## src/rtl/mc_ctrl_pkg.sv

```systemverilog
// Shared encodings for the multi-cycle MIPS controller: FSM states, opcodes
// and the datapath select codes driven by the controller.
package mc_ctrl_pkg;

   typedef enum logic [3:0] {
      FETCH  = 4'd0,
      DECODE = 4'd1,
      MEMADR = 4'd2,
      MEMRD  = 4'd3,
      MEMWB  = 4'd4,
      MEMWR  = 4'd5,
      REXEC  = 4'd6,
      RWB    = 4'd7,
      ADDIEX = 4'd8,
      ADDIWB = 4'd9,
      BRANCH = 4'd10,
      JUMP   = 4'd11,
      FPEXEC = 4'd12,
      FPWB   = 4'd13
   } state_t;

   localparam logic [5:0] OP_RTYPE = 6'b000000;
   localparam logic [5:0] OP_FP    = 6'b110011;
   localparam logic [5:0] OP_ADDI  = 6'b001000;
   localparam logic [5:0] OP_LW    = 6'b100011;
   localparam logic [5:0] OP_SW    = 6'b101011;
   localparam logic [5:0] OP_BEQ   = 6'b000100;
   localparam logic [5:0] OP_J     = 6'b000010;

   localparam logic [1:0] ALUOP_ADD   = 2'b00;
   localparam logic [1:0] ALUOP_SUB   = 2'b01;
   localparam logic [1:0] ALUOP_FUNCT = 2'b10;

   localparam logic [1:0] SRCB_REG    = 2'b00;
   localparam logic [1:0] SRCB_FOUR   = 2'b01;
   localparam logic [1:0] SRCB_IMM    = 2'b10;
   localparam logic [1:0] SRCB_IMM_SH = 2'b11;

   localparam logic [1:0] PCSRC_ALU    = 2'b00;
   localparam logic [1:0] PCSRC_ALUOUT = 2'b01;
   localparam logic [1:0] PCSRC_JUMP   = 2'b10;

   // First execute state for an opcode; FETCH marks an unsupported opcode.
   function automatic state_t decode_target(input logic [5:0] op);
      case (op)
         OP_RTYPE:     return REXEC;
         OP_FP:        return FPEXEC;
         OP_ADDI:      return ADDIEX;
         OP_LW, OP_SW: return MEMADR;
         OP_BEQ:       return BRANCH;
         OP_J:         return JUMP;
         default:      return FETCH;
      endcase
   endfunction

endpackage

```

## src/rtl/multicycle_controller.sv

```systemverilog
// Multi-cycle control FSM for the shared MIPS datapath, with memory-ready
// and FP start/done handshakes and an FP timeout.
module multicycle_controller
   import mc_ctrl_pkg::*;
#(
   parameter int FP_TIMEOUT = 16
) (
   input  logic       clk,
   input  logic       rst_n,
   input  logic [5:0] opcode,
   input  logic       zero,
   input  logic       mem_ready,
   input  logic       fp_done,
   output logic       PCWrite,
   output logic       PCWriteCond,
   output logic       IorD,
   output logic       MemRead,
   output logic       MemWrite,
   output logic       IRWrite,
   output logic       MemtoReg,
   output logic       RegDst,
   output logic       RegWrite,
   output logic       ALUSrcA,
   output logic [1:0] ALUSrcB,
   output logic [1:0] ALUOp,
   output logic [1:0] PCSource,
   output logic       floating,
   output logic       fp_start,
   output logic       illegal_op,
   output logic       fp_timeout,
   output logic       instr_done,
   output logic [3:0] state
);

   localparam int            CW       = $clog2(FP_TIMEOUT);
   localparam logic [CW-1:0] CNT_LAST = CW'(FP_TIMEOUT - 1);

   state_t        st;
   state_t        nxt;
   logic [CW-1:0] cnt;
   logic          fp_first;

   // Branch-taken gating on zero happens in the datapath, not here.
   logic unused_zero;
   assign unused_zero = zero;

   assign state = st;

   always_ff @(posedge clk or negedge rst_n) begin
      if (!rst_n) begin
         st       <= FETCH;
         cnt      <= '0;
         fp_first <= 1'b0;
      end else begin
         st       <= nxt;
         fp_first <= (st == DECODE) && (nxt == FPEXEC);
         cnt      <= ((st == FPEXEC) && (nxt == FPEXEC)) ? cnt + 1'b1 : '0;
      end
   end

   // Handshakes: mem_ready and fp_done are single-cycle completion strobes.
   // They are sampled only in the states waiting on them (FETCH/MEMRD/MEMWR
   // and FPEXEC); while low, the waiting state simply holds.
   always_comb begin
      nxt         = st;
      PCWrite     = 1'b0;
      PCWriteCond = 1'b0;
      IorD        = 1'b0;
      MemRead     = 1'b0;
      MemWrite    = 1'b0;
      IRWrite     = 1'b0;
      MemtoReg    = 1'b0;
      RegDst      = 1'b0;
      RegWrite    = 1'b0;
      ALUSrcA     = 1'b0;
      ALUSrcB     = SRCB_REG;
      ALUOp       = ALUOP_ADD;
      PCSource    = PCSRC_ALU;
      floating    = 1'b0;
      fp_start    = 1'b0;
      illegal_op  = 1'b0;
      fp_timeout  = 1'b0;
      instr_done  = 1'b0;
      case (st)
         FETCH: begin
            MemRead = 1'b1;
            ALUSrcB = SRCB_FOUR;
            if (mem_ready) begin
               IRWrite = 1'b1;
               PCWrite = 1'b1;
               nxt     = DECODE;
            end
         end
         DECODE: begin
            ALUSrcB = SRCB_IMM_SH;
            nxt     = decode_target(opcode);
            if (nxt == FETCH) begin
               illegal_op = 1'b1;
               instr_done = 1'b1;
            end
         end
         MEMADR: begin
            ALUSrcA = 1'b1;
            ALUSrcB = SRCB_IMM;
            nxt     = (opcode == OP_LW) ? MEMRD : MEMWR;
         end
         MEMRD: begin
            MemRead = 1'b1;
            IorD    = 1'b1;
            if (mem_ready) nxt = MEMWB;
         end
         MEMWB: begin
            RegWrite   = 1'b1;
            MemtoReg   = 1'b1;
            instr_done = 1'b1;
            nxt        = FETCH;
         end
         MEMWR: begin
            MemWrite = 1'b1;
            IorD     = 1'b1;
            if (mem_ready) begin
               instr_done = 1'b1;
               nxt        = FETCH;
            end
         end
         REXEC: begin
            ALUSrcA = 1'b1;
            ALUOp   = ALUOP_FUNCT;
            nxt     = RWB;
         end
         RWB: begin
            RegDst     = 1'b1;
            RegWrite   = 1'b1;
            instr_done = 1'b1;
            nxt        = FETCH;
         end
         ADDIEX: begin
            ALUSrcA = 1'b1;
            ALUSrcB = SRCB_IMM;
            nxt     = ADDIWB;
         end
         ADDIWB: begin
            RegWrite   = 1'b1;
            instr_done = 1'b1;
            nxt        = FETCH;
         end
         BRANCH: begin
            ALUSrcA     = 1'b1;
            ALUOp       = ALUOP_SUB;
            PCWriteCond = 1'b1;
            PCSource    = PCSRC_ALUOUT;
            instr_done  = 1'b1;
            nxt         = FETCH;
         end
         JUMP: begin
            PCWrite    = 1'b1;
            PCSource   = PCSRC_JUMP;
            instr_done = 1'b1;
            nxt        = FETCH;
         end
         FPEXEC: begin
            floating = 1'b1;
            ALUSrcA  = 1'b1;
            ALUOp    = ALUOP_FUNCT;
            fp_start = fp_first;
            // A result arriving on the last allowed cycle still wins.
            if (fp_done) begin
               nxt = FPWB;
            end else if (cnt == CNT_LAST) begin
               fp_timeout = 1'b1;
               instr_done = 1'b1;
               nxt        = FETCH;
            end
         end
         FPWB: begin
            floating   = 1'b1;
            RegDst     = 1'b1;
            RegWrite   = 1'b1;
            instr_done = 1'b1;
            nxt        = FETCH;
         end
         default: nxt = FETCH;
      endcase
   end

endmodule

```

## config.mk

```make
export PLATFORM = ihp-sg13g2
export DESIGN_NAME = multicycle_controller
export DESIGN_NICKNAME = d
export VERILOG_FILES = /design/src/rtl/mc_ctrl_pkg.sv /design/src/rtl/multicycle_controller.sv
export SDC_FILE = /design/constraint.sdc
export NUM_CORES = 1
export LEC_CHECK = 0
export ABC_CLOCK_PERIOD_IN_PS = 1000
export BUFFER_PORTS_ARGS = -buffer_cell sg13g2_buf_4
export CAP_MARGIN = 10
export CORE_MARGIN = 24
export CORE_UTILIZATION = 25
export CTS_CLUSTER_DIAMETER = 60
export DETAILED_ROUTE_END_ITERATION = 10
export SETUP_SLACK_MARGIN = 0.05
export SYNTH_ARGS = -nofsm -noshare
export SYNTH_HDL_FRONTEND = slang
export SYNTH_SLANG_ARGS = --single-unit
```

## constraint.sdc

```tcl
create_clock -name clk -period 1 [get_ports clk]
set_input_delay 0.05 -clock clk [delete_from_list [all_inputs] [get_ports clk]]
set_output_delay 0.05 -clock clk [all_outputs]
set_load 0.02 [all_outputs]
```

## ihp-sg13g2_excerpts/config.mk

```make
# Some lines of ihp-sg13g2/config.mk
# The design's config.mk overrides what is set with ?=.
export DONT_USE_CELLS += \
sg13g2_lgcp_1 \
sg13g2_sighold \
sg13g2_slgcp_1 \
sg13g2_dfrbp_2
export MIN_ROUTING_LAYER    ?= Metal2
export MAX_ROUTING_LAYER    ?= Metal5
```

## ihp-sg13g2_excerpts/tech.lef

```lef
# Some lines of ihp-sg13g2/lef/sg13g2_tech.lef
LAYER Metal1
  TYPE ROUTING ;
  DIRECTION HORIZONTAL ;
  PITCH 0.42 ;
  WIDTH 0.16 ;
END Metal1
LAYER Metal2
  TYPE ROUTING ;
  DIRECTION VERTICAL ;
  PITCH 0.48 ;
  WIDTH 0.20 ;
END Metal2
LAYER Metal3
  TYPE ROUTING ;
  DIRECTION HORIZONTAL ;
  PITCH 0.42 ;
  WIDTH 0.20 ;
END Metal3
LAYER Metal4
  TYPE ROUTING ;
  DIRECTION VERTICAL ;
  PITCH 0.48 ;
  WIDTH 0.20 ;
END Metal4
LAYER Metal5
  TYPE ROUTING ;
  DIRECTION HORIZONTAL ;
  PITCH 0.42 ;
  WIDTH 0.20 ;
END Metal5
# Some lines of ihp-sg13g2/lef/sg13g2_stdcell.lef
SITE CoreSite
  CLASS CORE ;
  SIZE 0.48 BY 3.78 ;
END CoreSite
```

## ihp-sg13g2_excerpts/setRC.tcl

```tcl
# Some lines of ihp-sg13g2/setRC.tcl
# Resistance in kohm and capacitance in pF, per um of wire. Final timing uses extracted values instead.
set_layer_rc -layer Metal2 -resistance 2.53519E-03 -capacitance 1.69121E-04
set_layer_rc -layer Metal3 -resistance 1.54329E-03 -capacitance 1.82832E-04
set_layer_rc -layer Metal4 -resistance 6.31424E-04 -capacitance 1.66454E-04
set_layer_rc -layer Metal5 -resistance 6.84051E-04 -capacitance 8.57431E-05
set_wire_rc -signal -resistance 2.07259E-03 -capacitance 1.73072E-04
set_wire_rc -clock -resistance 2.48603E-03 -capacitance 1.44812E-04
```

## ihp-sg13g2_excerpts/cells.lib

```liberty
/* Excerpt of the cell library that the flow read, with its values unchanged. It holds, for a
   selection of cell families, the type with the most instances after synthesis (run 1). Some cells
   of the worst setup path after layout (run 1) are included. Some of that path's arcs have their
   delay table, with only the index points near the path's slews and loads. The other tables are
   samples, cut to their first index points. Everything else is left out. */
/* ihp-sg13g2/lib/sg13g2_stdcell_typ_1p20V_25C.lib */
library (sg13g2_stdcell_typ_1p20V_25C) {
  delay_model : table_lookup;
  capacitive_load_unit (1,pf);
  leakage_power_unit : "1pW";
  time_unit : "1ns";
  voltage_unit : "1V";
  nom_temperature : 25;
  nom_voltage : 1.2;
  operating_conditions (sg13g2_stdcell_typ_1p20V_25C) {
    process : 1;
    temperature : 25;
    voltage : 1.2;
  }
  lu_table_template (TIMING_DELAY_7x7ds1) {
    variable_1 : input_net_transition;
    variable_2 : total_output_net_capacitance;
  }
  power_lut_template (passive_POWER_7x1ds1) {
    variable_1 : input_transition_time;
  }
  cell (sg13g2_and3_1) {
    area : 12.7008;
    cell_leakage_power : 146.662;
    pin (X) {
      direction : "output";
      function : "(A*B*C)";
    }
    pin (A) {
      direction : "input";
      capacitance : 0.00253572;
    }
    pin (B) {
      direction : "input";
      capacitance : 0.00251441;
    }
    pin (C) {
      direction : "input";
      capacitance : 0.00252248;
    }
  }
  cell (sg13g2_buf_2) {
    area : 9.072;
    pin (X) {
      direction : "output";
      function : "A";
      timing () {
        related_pin : "A";
        timing_sense : positive_unate;
        timing_type : combinational;
        cell_fall (TIMING_DELAY_7x7ds1) {
          index_1 ("0.0186, 0.0966");
          index_2 ("0.001, 0.0468");
          values ( \
            "0.0610477, 0.122568", \
            "0.0973287, 0.160149" \
          );
        }
      }
    }
    pin (A) {
      direction : "input";
      capacitance : 0.00261926;
    }
  }
  cell (sg13g2_dfrbpq_1) {
    area : 48.9888;
    cell_leakage_power : 510.516;
    pin (Q) {
      direction : "output";
      function : "IQ";
    }
    pin (CLK) {
      direction : "input";
      capacitance : 0.00276968;
      internal_power () {
        rise_power (passive_POWER_7x1ds1) {
          index_1 ("0.0186, 0.0966");
          values ( \
            "0.0110468, 0.0106605" \
          );
        }
      }
    }
    pin (D) {
      direction : "input";
      capacitance : 0.00141962;
    }
    pin (RESET_B) {
      direction : "input";
      capacitance : 0.00508666;
    }
    ff (IQ,IQN) {
      clear : "RESET_B'";
      clocked_on : "CLK";
      next_state : "D";
    }
  }
  cell (sg13g2_dfrbpq_2) {
    area : 50.8032;
    pin (Q) {
      direction : "output";
      function : "IQ";
      timing () {
        related_pin : "CLK";
        timing_sense : non_unate;
        timing_type : rising_edge;
        cell_rise (TIMING_DELAY_7x7ds1) {
          index_1 ("0.0186, 0.0966");
          index_2 ("0.001, 0.0468, 0.078");
          values ( \
            "0.167479, 0.239245, 0.282804", \
            "0.205028, 0.276785, 0.320311" \
          );
        }
      }
    }
    pin (CLK) {
      direction : "input";
      capacitance : 0.00277906;
    }
    pin (D) {
      direction : "input";
      capacitance : 0.00142328;
    }
    pin (RESET_B) {
      direction : "input";
      capacitance : 0.00513072;
    }
    ff (IQ,IQN) {
      clear : "RESET_B'";
      clocked_on : "CLK";
      next_state : "D";
    }
  }
  cell (sg13g2_nand2_2) {
    area : 10.8864;
    pin (Y) {
      direction : "output";
      function : "!(A*B)";
      timing () {
        related_pin : "A";
        timing_sense : negative_unate;
        timing_type : combinational;
        cell_fall (TIMING_DELAY_7x7ds1) {
          index_1 ("0.0186, 0.0966");
          index_2 ("0.001, 0.0468, 0.078");
          values ( \
            "0.027759, 0.128487, 0.194985", \
            "0.0486642, 0.169885, 0.237191" \
          );
        }
      }
    }
    pin (A) {
      direction : "input";
      capacitance : 0.00559162;
    }
    pin (B) {
      direction : "input";
      capacitance : 0.00571313;
    }
  }
  cell (sg13g2_nand2b_1) {
    area : 9.072;
    cell_leakage_power : 128.618;
    pin (Y) {
      direction : "output";
      function : "!(!A_N*B)";
    }
    pin (A_N) {
      direction : "input";
      capacitance : 0.00224218;
    }
    pin (B) {
      direction : "input";
      capacitance : 0.00302537;
    }
  }
  cell (sg13g2_nor2_1) {
    area : 7.2576;
    cell_leakage_power : 82.9235;
    pin (Y) {
      direction : "output";
      function : "!(A+B)";
    }
    pin (A) {
      direction : "input";
      capacitance : 0.00304068;
    }
    pin (B) {
      direction : "input";
      capacitance : 0.00291906;
    }
  }
  cell (sg13g2_nor2b_2) {
    area : 12.7008;
    pin (Y) {
      direction : "output";
      function : "!(A+!B_N)";
      timing () {
        related_pin : "B_N";
        timing_sense : positive_unate;
        timing_type : combinational;
        cell_rise (TIMING_DELAY_7x7ds1) {
          index_1 ("0.0966, 0.174");
          index_2 ("0.001, 0.0468, 0.078");
          values ( \
            "0.116584, 0.252127, 0.34221", \
            "0.14183, 0.278166, 0.368214" \
          );
        }
      }
    }
    pin (A) {
      direction : "input";
      capacitance : 0.00567165;
    }
    pin (B_N) {
      direction : "input";
      capacitance : 0.00268047;
    }
  }
  cell (sg13g2_nor4_2) {
    area : 21.7728;
    pin (Y) {
      direction : "output";
      function : "!(A+B+C+D)";
      timing () {
        related_pin : "C";
        timing_sense : negative_unate;
        timing_type : combinational;
        cell_rise (TIMING_DELAY_7x7ds1) {
          index_1 ("0.0186, 0.0966");
          index_2 ("0.001, 0.0468, 0.078");
          values ( \
            "0.0914896, 0.366506, 0.550948", \
            "0.115165, 0.392629, 0.577629" \
          );
        }
      }
    }
    pin (A) {
      direction : "input";
      capacitance : 0.00575888;
    }
    pin (B) {
      direction : "input";
      capacitance : 0.00571716;
    }
    pin (C) {
      direction : "input";
      capacitance : 0.00567206;
    }
    pin (D) {
      direction : "input";
      capacitance : 0.00553397;
    }
  }
  cell (sg13g2_o21ai_1) {
    area : 9.072;
    cell_leakage_power : 126.64;
    pin (Y) {
      direction : "output";
      function : "!((A1+A2)*B1)";
      timing () {
        related_pin : "A2";
        timing_sense : negative_unate;
        timing_type : combinational;
        cell_fall (TIMING_DELAY_7x7ds1) {
          index_1 ("0.0186, 0.0966");
          index_2 ("0.001, 0.0234");
          values ( \
            "0.0393224, 0.133673", \
            "0.0625656, 0.168741" \
          );
        }
      }
    }
    pin (A1) {
      direction : "input";
      capacitance : 0.00337155;
    }
    pin (A2) {
      direction : "input";
      capacitance : 0.0033406;
    }
    pin (B1) {
      direction : "input";
      capacitance : 0.00320963;
    }
  }
}
```

### After elaboration in Yosys (flattened, before gate mapping)

Index checks and enable logic that the tools add are counted.

* bits in registers: 9
* bits of input ports: 11
* output and inout bits: 25
* logic and storage cells: 72

* add/subtract/negate cells: 1
* equality and inequality tests: 21
* muxes and demuxes: 32
* reduce and logical (&&, ||, !) cells: 15

Operators with widths (count)
* equality test 4 bit, second input constant: 8
* one-hot mux 4 bit (8 select lines): 1
* two-way mux 4 bit: 7
* one-hot mux 4 bit (6 select lines): 1
* equality test 6 bit, second input constant: 3
* two-way mux 1 bit: 17
* equality test 4 x 3 -> 1 bit, second input constant: 4
* OR reduction 2 bit: 7
* equality test 4 x 2 -> 1 bit, second input constant: 2
* logical NOT 4 bit: 2
* one-hot mux 2 bit (2 select lines): 2
* equality test 6 x 2 -> 1 bit, second input constant: 1
* equality test 6 x 3 -> 1 bit, second input constant: 1
* equality test 6 x 4 -> 1 bit, second input constant: 1
* logical NOT 6 bit: 1
* one-hot mux 2 bit (3 select lines): 1
* OR reduction 6 bit: 1
* OR reduction 5 bit: 1
* adder 4 x 1 -> 4 bit, second input constant: 1
* equality test 4 x 1 -> 1 bit, second input constant: 1
* one-hot mux 1 bit (4 select lines): 1
* OR reduction 4 bit: 1
* two-way mux 3 bit: 1
* logical AND 1 bit: 2
* one-hot mux 1 bit (2 select lines): 1

### Longest topological paths before layout

Gate-level depths: netlist (run 1).

* word-level depth: 8
* depth in mapped cells: 7
* gate-level depth less buffers: 6

### Worst setup path after synthesis (run 1)

Ideal clock, no wire load.

* path kind: reg-to-reg
* start point: register st[0], in the netlist state[0]
* end point: register fp_first
* setup time: 139 ps
* data arrival time: 920 ps
* slack: -59 ps
* stages on the path, launching flop included: 7
* cells stage by stage: dfrbpq_1 nor2b_2 nand2_2 nor4_2 nand2b_2 nor2_1 nor4_1

* cells in the longest elaborated chain, start to end: 5

Ends and longest elaborated chain
* start, declared: line multicycle_controller.sv:38 `state_t st;`
* start signal, assigned: line multicycle_controller.sv:55 `st <= nxt;`
* two-way mux 4 bit: line multicycle_controller.sv:169 `end else if (cnt == CNT_LAST) begin`
* two-way mux 4 bit: line multicycle_controller.sv:167 `if (fp_done) begin`
* one-hot mux 4 bit (8 select lines): line multicycle_controller.sv:84 `case (st)`
* equality test 4 bit: line multicycle_controller.sv:56 `fp_first <= (st == DECODE) && (nxt == FPEXEC);`
* logical AND 1 bit (*): line multicycle_controller.sv:56
* end signal, assigned: line multicycle_controller.sv:56
* end, declared: line multicycle_controller.sv:41 `logic fp_first;`

Mark *: on every way between the ends. The rest lies on a longest branch, timed or not.

### Final worst setup path (run 1)

* start point: register st[0], in the netlist state[0]
* end point: register cnt[2]

* cells in the longest elaborated chain, start to end: 6

Ends and longest elaborated chain
* two-way mux 4 bit: line multicycle_controller.sv:169
* two-way mux 4 bit: line multicycle_controller.sv:167
* one-hot mux 4 bit (8 select lines): line multicycle_controller.sv:84
* equality test 4 bit: line multicycle_controller.sv:57 `cnt <= ((st == FPEXEC) && (nxt == FPEXEC)) ? cnt + 1'b1 : '0;`
* logical AND 1 bit (*): line multicycle_controller.sv:57
* two-way mux 4 bit (*): line multicycle_controller.sv:57
* end signal, assigned: line multicycle_controller.sv:57
* end, declared: line multicycle_controller.sv:40 `logic [CW-1:0] cnt;`

Marked as above.

### The excerpt's cells in the synthesized netlist (run 1)

Cells by type
* nor2_1: count 18, area of all instances 130.6 um2
* dfrbpq_1: count 9, area of all instances 440.9 um2
* o21ai_1: count 8, area of all instances 72.6 um2
* nand2b_1: count 7, area of all instances 63.5 um2
* and3_1: count 5, area of all instances 63.5 um2
* nor4_2: count 1, area of all instances 21.8 um2
* nor2b_2: count 1, area of all instances 12.7 um2
* nand2_2: count 1, area of all instances 10.9 um2
* other types (25): count 75, area of all instances 783.7 um2
* all cells: count 125, area of all instances 1600.2 um2

### Slew, load and delay along the final worst setup path (run 1)

Loads are pin plus wire capacitance. Wire resistance can move a delay away from a plain table lookup.

* path kind: reg-to-reg
* launch clock arrival: 0.1665 ns

Arc by arc
* dfrbpq_2: timing arc CLK to Q, edges rise to rise, input wire delay 0.0000 ns, slew at the input 0.0394 ns, load capacitance 0.0505 pF, cell delay 0.2540 ns, output arrival 0.4205 ns
* nor2b_2: timing arc B_N to Y, edges rise to rise, input wire delay 0.0010 ns, slew at the input 0.1095 ns, load capacitance 0.0103 pF, cell delay 0.1482 ns, output arrival 0.5698 ns
* nand2_2: timing arc A to Y, edges rise to fall, input wire delay 0.0000 ns, slew at the input 0.0598 ns, load capacitance 0.0174 pF, cell delay 0.0786 ns, output arrival 0.6484 ns
* nor4_2: timing arc C to Y, edges fall to rise, input wire delay 0.0001 ns, slew at the input 0.0686 ns, load capacitance 0.0037 pF, cell delay 0.1231 ns, output arrival 0.7716 ns
* nand2b_2: timing arc A_N to Y, edges rise to rise, input wire delay 0.0000 ns, slew at the input 0.0982 ns, load capacitance 0.0127 pF, cell delay 0.1255 ns, output arrival 0.8971 ns
* o21ai_1: timing arc A2 to Y, edges rise to fall, input wire delay 0.0001 ns, slew at the input 0.0444 ns, load capacitance 0.0064 pF, cell delay 0.0706 ns, output arrival 0.9678 ns
* buf_2: timing arc A to X, edges fall to fall, input wire delay 0.0001 ns, slew at the input 0.0604 ns, load capacitance 0.0141 pF, cell delay 0.0982 ns, output arrival 1.0662 ns
* nor2_1: timing arc A to Y, edges fall to rise, input wire delay 0.0001 ns, slew at the input 0.0346 ns, load capacitance 0.0040 pF, cell delay 0.0645 ns, output arrival 1.1307 ns

* data arrival time: 1.1307 ns
* required time: 1.0406 ns
* slack: -0.0901 ns

==> results of run 1 <==
[kinds of logic after synthesis]
logic type,Yosys count,share of synthesized area (%)
and+or+nand+nor,81,49.1
buffers and inverters,12,7.48
DFF,9,27.6
xor gates and xnor gates,5,4.54
AOI/OAI and AO/OA,18,11.3
[how the worst max path moves through the flow]
| stage | start | endpoint | slack (ns) | depth (start not counted) |
|---|---|---|---|---|
| after floorplan | state[0]$_DFF_PN0_ | fp_first$_DFF_PN0_ | 0.01 | 6 |
| after global placement | cnt[2]$_DFF_PN0_ | instr_done | -0.03 | 7 |
| after detailed placement | cnt[2]$_DFF_PN0_ | instr_done | -0.04 | 7 |
| after CTS | cnt[1]$_DFF_PN0_ | instr_done | -0.12 | 7 |
| after global routing | cnt[0]$_DFF_PN0_ | instr_done | -0.22 | 7 |
| final | state[0]$_DFF_PN0_ | cnt[2]$_DFF_PN0_ | -0.09 | 7 |
[power breakdown]
| part | switching (W) | internal, W |
|---|---|---|
| Combinational | 0.000746 | 0.00100 |
| Sequential | 0.0000639 | 0.000564 |
| Clock | 0.0000804 | 0.000113 |
[sequential cells by signal, summed over array words and instances, names as in the netlist]
register and cells:
fp_first 1, state 4, cnt 4
[worst register-to-register path, stage delays in order (launching register included)]
cell,delay [ns]
dfrbpq_2,0.25
nor2b_2,0.15
nand2_2,0.08
nor4_2,0.12
nand2b_2,0.13
o21ai_1,0.07
buf_2,0.10
nor2_1,0.06
[per-layer routing]
metal | track usage, % | part of all wire (%) | vias up
Metal5 | 0 | 0 | -
Metal4 | 0 | 1.3 | 0
Metal3 | 4.89 | 36 | 14
Metal2 | 11.8 | 63 | 472
Metal1 | - | - | 617
[placed cells by master, fill, tap and decap left out, types with 5 or more instances in the layout]
| cell | count |
|---|---|
| buf_1 | 38 |
| buf_2 | 9 |
| buf_4 | 27 |
| buf_8 | 21 |
| dfrbpq_1 | 5 |
| nand2b_1 | 6 |
| nor2_1 | 13 |
| nor2_2 | 7 |
| nor2b_2 | 6 |
| nor3_2 | 6 |
| o21ai_1 | 8 |
[area by class of cell]
type / count / share of cell area, %
clock buffer: 3 / 1.49
clock inverter: 1 / 0.186
inverter: 4 / 0.929
multi-input combinational: 104 / 39.6
sequential: 9 / 15.3
timing repair buffer: 93 / 42.5
[what timing repair did]
action,4_1_cts,5_1_grt
hold buffers,0,0
gates resized for setup,38,26
pin swaps,14,15
setup endpoints to repair,26,28
cloned,0,0
setup buffers,8,12
[per-stage QoR]
| stage | power [W] | hold WS [ns] | TNS [ns] |
|---|---|---|---|
| 2_1_floorplan | 0.00127 | 0.147 | 0 |
| 3_3_place_gp | 0.00181 | 0.226 | -0.0295 |
| 3_5_place_dp | 0.00182 | 0.224 | -0.169 |
| 4_1_cts | 0.00228 | 0.0552 | -0.507 |
| 5_1_grt | 0.00274 | 0.0415 | -2.14 |
| 6_report | 0.00257 | 0.0550 | -0.578 |
==> metrics.cfg, run 1 <==
[timing]
setup_ws_ns=-0.0901
min_period_over_period_pct=109
timing_hold_violations_final=0
min_period_ns=1.09
tightest_slew_ns=0.207
drv_fanout=0
clock-skew-final_ns=0.00388
relSlewSlack_pct=91.7
rsz0062_at_grt=true
drv_slew=0
clock.fmax_mhz=917
setup_viol=11

[global_routing]
grt_max_degree=9
grt_pass1_vias=1135
grt_pass1_wl_mm=7.34
grt_usage_pct=3.95
overflow=0
antenna_found_initial=0

[final_layout]
multi_input_area_um2=1160
drive_gt1_share_pct=43.9
final_util_pct=48.6
final_cell_area_um2=2930
nNetsFinal=226
final_cells=214
diodes=0
synthToLayoutAreaGrowth_pct=83.1
fillers=372
seq_area_um2=448

[clock_network]
cts_tree=done
clk_latency_ns=0.17
h-tree-depth=1
cts_root_buf=buf_4
path_clk_slew_ns=0.04
clock-sinks=9
clockBufferDepth=2
numCtsBuffers=3

[synthesis]
yosys.area.top_type=dfrbpq_1
synth_cell_types=33
ys_seq_area_share_pct=27.6
postSynthAreaPerCell_um2=12.8
synth_top_area_share_pct=27.6
synthesis.area_um2=1600
ys_ff_latch=9
ys.warnings.count=1
synth_most_common_cell=nor2_1
synth_top_cells_by_area=dfrbpq_1 (28%), nor2_1 (8.2%), nor2b_1 (4.5%)
synth_cells=125
synth_nets=136
synth_ff_type=dfrbpq_1
synth_common_cells=nor2_1 (18), dfrbpq_1 (9), nor2b_1 (8), nor3_1 (8), o21ai_1 (8)

[floorplan]
die_x_um=128
taps=0
io_pins=36
rows=20
die_h_um=128
die_area_um2=16400
core_um2=6020
initial_utilization_pct=26.6

[critical_path]
worst_r2r_path_depth=7
crit_type=reg2reg
arrival_ns=1.13
r2r_start=state[0]$_DFF_PN0_
cpLargestDelayFamily=simple AND/OR/NAND/NOR gates
cp-start-kind=flop
rr_endpoint=cnt[2]$_DFF_PN0_
cp.required_ns=1.04
path_buf_inv=1
crit_path_end_kind=flop
crit_chain=nor2b_2 -> nand2_2 -> nor4_2 -> nand2b_2 -> o21ai_1 -> buf_2 -> nor2_1
cpMaxStageDelayCell=dfrbpq_2
reg2reg_slack_ns=-0.09
path_max_fanout=6
cp_slowest_stage_delay_ns=0.25

[outcome]
violations=setup timing
status=finished with violations

[hold_path]
hold_class=in2async

[placement]
dp_slack_ns=-0.0379
placed_area_um2=2360
hpwl_mm=3.57
place_inst=195
place.port_buffers=34
gp_congestion=0.484

[routing]
wl_metal3_mm=1.70
wl_per_cell_um=22.3
route.metal4.wl_um=61
drt_wl_total_mm=4.76
wl_metal2_mm=3.00
remaining_drc_errors=0
ant_nets=0
dr.pass1.iters=4
first_iter_violations=67
num_vias=1103
drt-vias-per-instance=5.15

[power]
power.leakage_nw=220
power_density_nw_per_um2=876
ir_worst_vdd_mv=5.13

[flow_run]
maxCapViolations=0

Power figures use the tool's default switching activity.
==> run 2: changes to the inputs <==
ABC_CLOCK_PERIOD_IN_PS = 1300   (was 1000)
clock period = 1.3 ns   (was 1 ns; I/O delays follow)
==> metrics.cfg, run 2 (synthesized netlist as in run 1, its figures left out) <==
[outcome]
status=complete, no violations  ; was finished with violations

[power]
ir_worst_vdd_mv=4.59  ; was 5.13 mV
power_density_nw_per_um2=654  ; was 876 nW/µm²
power.leakage_nw=245  ; was 220 nW

[critical_path]
crit_type=reg2out  ; was reg2reg
cp-start-kind=flop  ; unchanged
worst_r2r_path_depth=8  ; was 7
cpMaxStageDelayCell=dfrbpq_1  ; was dfrbpq_2
cp.required_ns=1.24  ; was 1.04 ns
crit_path_end_kind=output pin  ; was flop
crit_chain=buf_2 -> buf_1 -> nor2_2 -> nand3b_1 -> nand4_1 -> nand3b_1 -> buf_4  ; was nor2b_2 -> nand2_2 -> nor4_2 -> nand2b_2 -> o21ai_1 -> buf_2 -> nor2_1
cpLargestDelayFamily=buffers and inverters  ; was simple AND/OR/NAND/NOR gates
arrival_ns=1.12  ; was 1.13 ns
path_buf_inv=3  ; was 1
path_max_fanout=6  ; unchanged
cp.depth=7  ; unchanged
cp_slowest_stage_delay_ns=0.25  ; about the same
crit_path_frequent_cell=nand3b_1

[routing]
num_vias=978  ; was 1103
dr.pass1.iters=4  ; unchanged
ant_nets=0  ; unchanged
drt_wl_total_mm=4.12  ; was 4.76 mm
wl_per_cell_um=23.4  ; was 22.3 µm
first_iter_violations=61  ; was 67
remaining_drc_errors=0  ; unchanged
drt-vias-per-instance=5.56  ; was 5.15

[placement]
place.port_buffers=34  ; unchanged
place_inst=162  ; was 195
dp_slack_ns=0.159  ; was -0.0379 ns
gp_congestion=0.479  ; was 0.484
hpwl_mm=3.40  ; was 3.57 mm

[global_routing]
grt_max_degree=9  ; unchanged
overflow=0  ; unchanged
grt_pass1_vias=1027  ; was 1135
grt_pass1_wl_mm=6.44  ; was 7.34 mm
grt_usage_pct=3.49  ; was 3.95%
antenna_found_initial=0  ; unchanged

[final_layout]
layout_common_cells=buf_4 (37), buf_1 (19), nor2_1 (17)  ; was buf_1 (38), buf_4 (27), buf_8 (21)
final_util_pct=36.8  ; was 48.6%
final_common_cell=buf_4  ; was buf_1
multi_input_area_um2=1050  ; was 1160 µm²
diodes=0  ; unchanged
synthToLayoutAreaGrowth_pct=38.7  ; was 83.1%
seq_area_um2=450  ; was 448 µm²
final_cells=176  ; was 214
drive_gt1_share_pct=30.7  ; was 43.9%
fillers=429  ; was 372
nNetsFinal=188  ; was 226

[timing]
min_period_over_period_pct=90.8
clock.fmax_mhz=847
setup_tns_ns=0  ; was -0.578 ns
tightest_slew_ns=0.209  ; was 0.207 ns
drv_slew=0  ; unchanged
hold_slack_ns=0.0902  ; was 0.0550 ns
clock-skew-final_ns=0.000181  ; was 0.00388 ns
min_period_ns=1.18
setup_ws_ns=0.120  ; was -0.0901 ns
setup_viol=0  ; was 11
rsz0062_at_grt=true  ; unchanged
drv_fanout=0  ; unchanged
relSlewSlack_pct=91.7  ; about the same
timing_hold_violations_final=0  ; unchanged

[clock_network]
h-tree-depth=1  ; unchanged
clk_latency_ns=0.16  ; was 0.17 ns
clock-sinks=9  ; unchanged
cts_tree=done  ; unchanged
clockBufferDepth=2  ; unchanged
numCtsBuffers=3  ; unchanged
path_clk_slew_ns=0.04  ; about the same
cts_root_buf=buf_4  ; unchanged

[floorplan]
die_area_um2=16400  ; unchanged
initial_utilization_pct=26.6  ; unchanged
core_um2=6020  ; unchanged
die_x_um=128  ; unchanged
rows=20  ; unchanged
taps=0  ; unchanged
die_h_um=128  ; unchanged
io_pins=36  ; unchanged

[flow_run]
maxCapViolations=0  ; unchanged

[hold_path]
hold_class=in2async  ; unchanged

## run 2: changes by cell type in the layout (fill, tap and decap cells not counted), sizes merged
cell / previous run / this run
buf: 96 / 58
## run 2: what timing repair did
item	CTS	global route
hold endpoints to repair	0	0
resized for setup	1	7
setup buffers	2	8
setup endpoints to repair	1	8
pin swaps	2	4
hold buffers	0	0
## run 2: metal layers
metal   share of wire, %  global-route usage [%]  vias to the layer above  routed length (µm)
Metal5                 0                       0                        -                   0
Metal4              0.12                       0                        0                   5
Metal3                43                    5.28                        2                1780
Metal2                57                    9.15                      433                2340
Metal1                 -                       -                      543                   -
## run 2: cell type report
cell class | count | area share [%]
Multi-Input combinational cell | 104 | 47.3
Timing Repair Buffer | 55 | 29.3
Sequential cell | 9 | 20.3
Clock buffer | 3 | 1.96
Inverter | 4 | 0.981
Clock inverter | 1 | 0.245
## run 2: worst paths after layout
| path | end | startpoint | slack [ns] |
|---|---|---|---|
| worst max-delay path | instr_done | state[3]$_DFF_PN0_ | 0.12 |
| worst min-delay path | cnt[2]$_DFF_PN0_ | rst_n | 0.09 |
| worst max register to register | cnt[3]$_DFF_PN0_ | cnt[1]$_DFF_PN0_ | 0.17 |
| worst min register to register | cnt[3]$_DFF_PN0_ | cnt[3]$_DFF_PN0_ | 0.34 |
| max in group asynchronous | fp_first$_DFF_PN0_ | rst_n | 1.01 |
| min in group clk | state[0]$_DFF_PN0_ | opcode[2] | 0.20 |
## run 2: metrics by stage
step	total power, W	area, µm²
after floorplan	0.000967	1600
after global placement	0.00129	2080
after detailed placement	0.00129	2080
after CTS	0.00145	2140
after global routing	0.00155	2220
final	0.00145	2220
## run 2: power by group
group | switching, W | internal [W]
clock network | 0.0000604 | 0.0000868
logic | 0.000446 | 0.000388
registers | 0.0000396 | 0.000430
total | 0.000546 | 0.000905
==> run 3: changes to the inputs <==
ABC_CLOCK_PERIOD_IN_PS = 1500   (was 1300)
CORE_UTILIZATION = 40   (was 25)
PLACE_DENSITY = 0.65   (was not set)
clock period = 1.5 ns   (was 1.3 ns; I/O delays follow)
==> metrics.cfg, run 3 (synthesized netlist as in run 1, its figures left out) <==
[outcome]
status=complete, no violations  ; unchanged

[routing]
ant_nets=0  ; unchanged
wl_per_cell_um=23.5  ; was 23.4 µm
num_vias=966  ; was 978
drt-vias-per-instance=5.93  ; was 5.56
dr.pass1.iters=4  ; unchanged
drt_wl_total_mm=3.84  ; was 4.12 mm
remaining_drc_errors=0  ; unchanged
first_iter_violations=85  ; was 61

[critical_path]
path_max_fanout=4  ; was 6
crit_path_end_kind=output pin  ; unchanged
crit_type=reg2out  ; unchanged
arrival_ns=1.22  ; was 1.12 ns
cp.required_ns=1.42  ; was 1.24 ns
cp-start-kind=flop  ; unchanged

[clock_network]
clk_latency_ns=0.15  ; was 0.16 ns
cts_setup_buffers=0  ; was 2
cts_tree=done  ; unchanged
clock-sinks=9  ; unchanged
clockBufferDepth=2  ; unchanged
numCtsBuffers=3  ; unchanged
h-tree-depth=1  ; unchanged
cts_hold_buf=0  ; unchanged
path_clk_slew_ns=0.05  ; was 0.04 ns
cts_root_buf=buf_2  ; was buf_4
ctsResizeCount=0  ; was 1

[power]
power_density_nw_per_um2=565  ; was 654 nW/µm²
ir_worst_vdd_mv=7.04  ; was 4.59 mV
finalPower_w=0.00118  ; was 0.00145 W
power.leakage_nw=117  ; was 245 nW

[floorplan]
rows=16  ; was 20
die_area_um2=12400  ; was 16400 µm²
die_x_um=111  ; was 128 µm
taps=0  ; unchanged
core_um2=3800  ; was 6020 µm²
die_h_um=111  ; was 128 µm
io_pins=36  ; unchanged
initial_utilization_pct=42.1  ; was 26.6%

[timing]
min_period_over_period_pct=86.6
relSlewSlack_pct=91.2  ; was 91.7%
min_period_ns=1.30
drv_slew=0  ; unchanged
setup_ws_ns=0.202  ; was 0.120 ns
setup_tns_ns=0  ; unchanged
clock.fmax_mhz=770
timing_hold_violations_final=0  ; unchanged
tightest_slew_ns=0.220  ; was 0.209 ns
rsz0062_at_grt=false  ; was true
setup_viol=0  ; unchanged
clock-skew-final_ns=0.00254  ; was 0.000181 ns
hold_slack_ns=0.0891  ; was 0.0902 ns
drv_fanout=0  ; unchanged

[global_routing]
busiest_layer=Metal2  ; unchanged
grt_max_degree=9  ; unchanged
use_metal3_pct=6.58  ; was 5.28%
antenna_found_initial=0  ; unchanged
grt_pass1_vias=964  ; was 1027
grt_usage_pct=4.45  ; was 3.49%
grt_pass1_wl_mm=6.10  ; was 6.44 mm
grt_util_metal2_pct=11.9  ; was 9.15%
overflow=0  ; unchanged
grt_use_metal4_pct=0  ; unchanged

[placement]
place.port_buffers=34  ; unchanged
hpwl_mm=3.23  ; was 3.40 mm
gp_congestion=0.526  ; was 0.479
dp_slack_ns=0.279  ; was 0.159 ns

[final_layout]
fillers=242  ; was 429
seq_area_um2=441  ; was 450 µm²
drive_gt1_share_pct=27.6  ; was 30.7%
final_common_cell=buf_4  ; unchanged
layout_common_cells=buf_4 (34), nor2_1 (18), dfrbpq_1 (9)  ; was buf_4 (37), buf_1 (19), nor2_1 (17)
nNetsFinal=175  ; was 188
multi_input_area_um2=1040  ; was 1050 µm²
synthToLayoutAreaGrowth_pct=30.4  ; was 38.7%
final_util_pct=54.9  ; was 36.8%
diodes=0  ; unchanged

[flow_run]
maxCapViolations=0  ; unchanged

[hold_path]
hold_class=in2async  ; unchanged

[run 3: cell count changes in the layout (fill, tap and decap cells not counted), sizes merged]
cell / previous run / this run
buf: 58 / 45
[run 3: report_power, final]
group	internal (W)	switching, W
sequential	0.000368	0.0000312
combinational	0.000314	0.000374
clock	0.0000416	0.0000484
total	0.000724	0.000454
[run 3: area by class of cell]
class	count	share of cell area, %
clock buffer	3	1.30
timing repair buffer	42	26.4
sequential	9	21.1
clock inverter	1	0.261
inverter	4	1.04
multi-input combinational	104	49.8
[run 3: worst max-delay path, stage by stage (launching register included)]
cell      delay, ns
dfrbpq_1       0.22
nand3_1        0.14
nand2b_1       0.16
and2_1         0.11
o21ai_1        0.09
nand4_1        0.15
nand3b_1       0.08
buf_4          0.11
[run 3: layer usage]
metal   vias to the layer above  routed length (µm)  part of all wire, %
Metal1                      511                   -                    -
Metal2                      429                2130                   56
Metal3                       26                1630                   42
Metal4                        0                  78                  2.0
Metal5                        -                   0                    0
[run 3: final timing paths]
kind,start,to,slack [ns],depth (start not counted)
setup / recovery,cnt[0]$_DFF_PN0_,instr_done,0.20,7
hold / removal,rst_n,cnt[3]$_DFF_PN0_,0.09,1
setup reg to reg,state[0]$_DFF_PN0_,cnt[1]$_DFF_PN0_,0.26,7
hold reg to reg,cnt[0]$_DFF_PN0_,cnt[0]$_DFF_PN0_,0.30,1
max in group asynchronous,rst_n,state[3]$_DFF_PN0_,1.13,2
min in group clk,opcode[2],state[0]$_DFF_PN0_,0.22,3
[run 3: per-stage QoR]
step	cell area, µm²	cells
finish	2090	163
global route	2090	163
CTS	2090	163
detailed placement	2050	159
global placement	2050	159
floorplan	1600	125
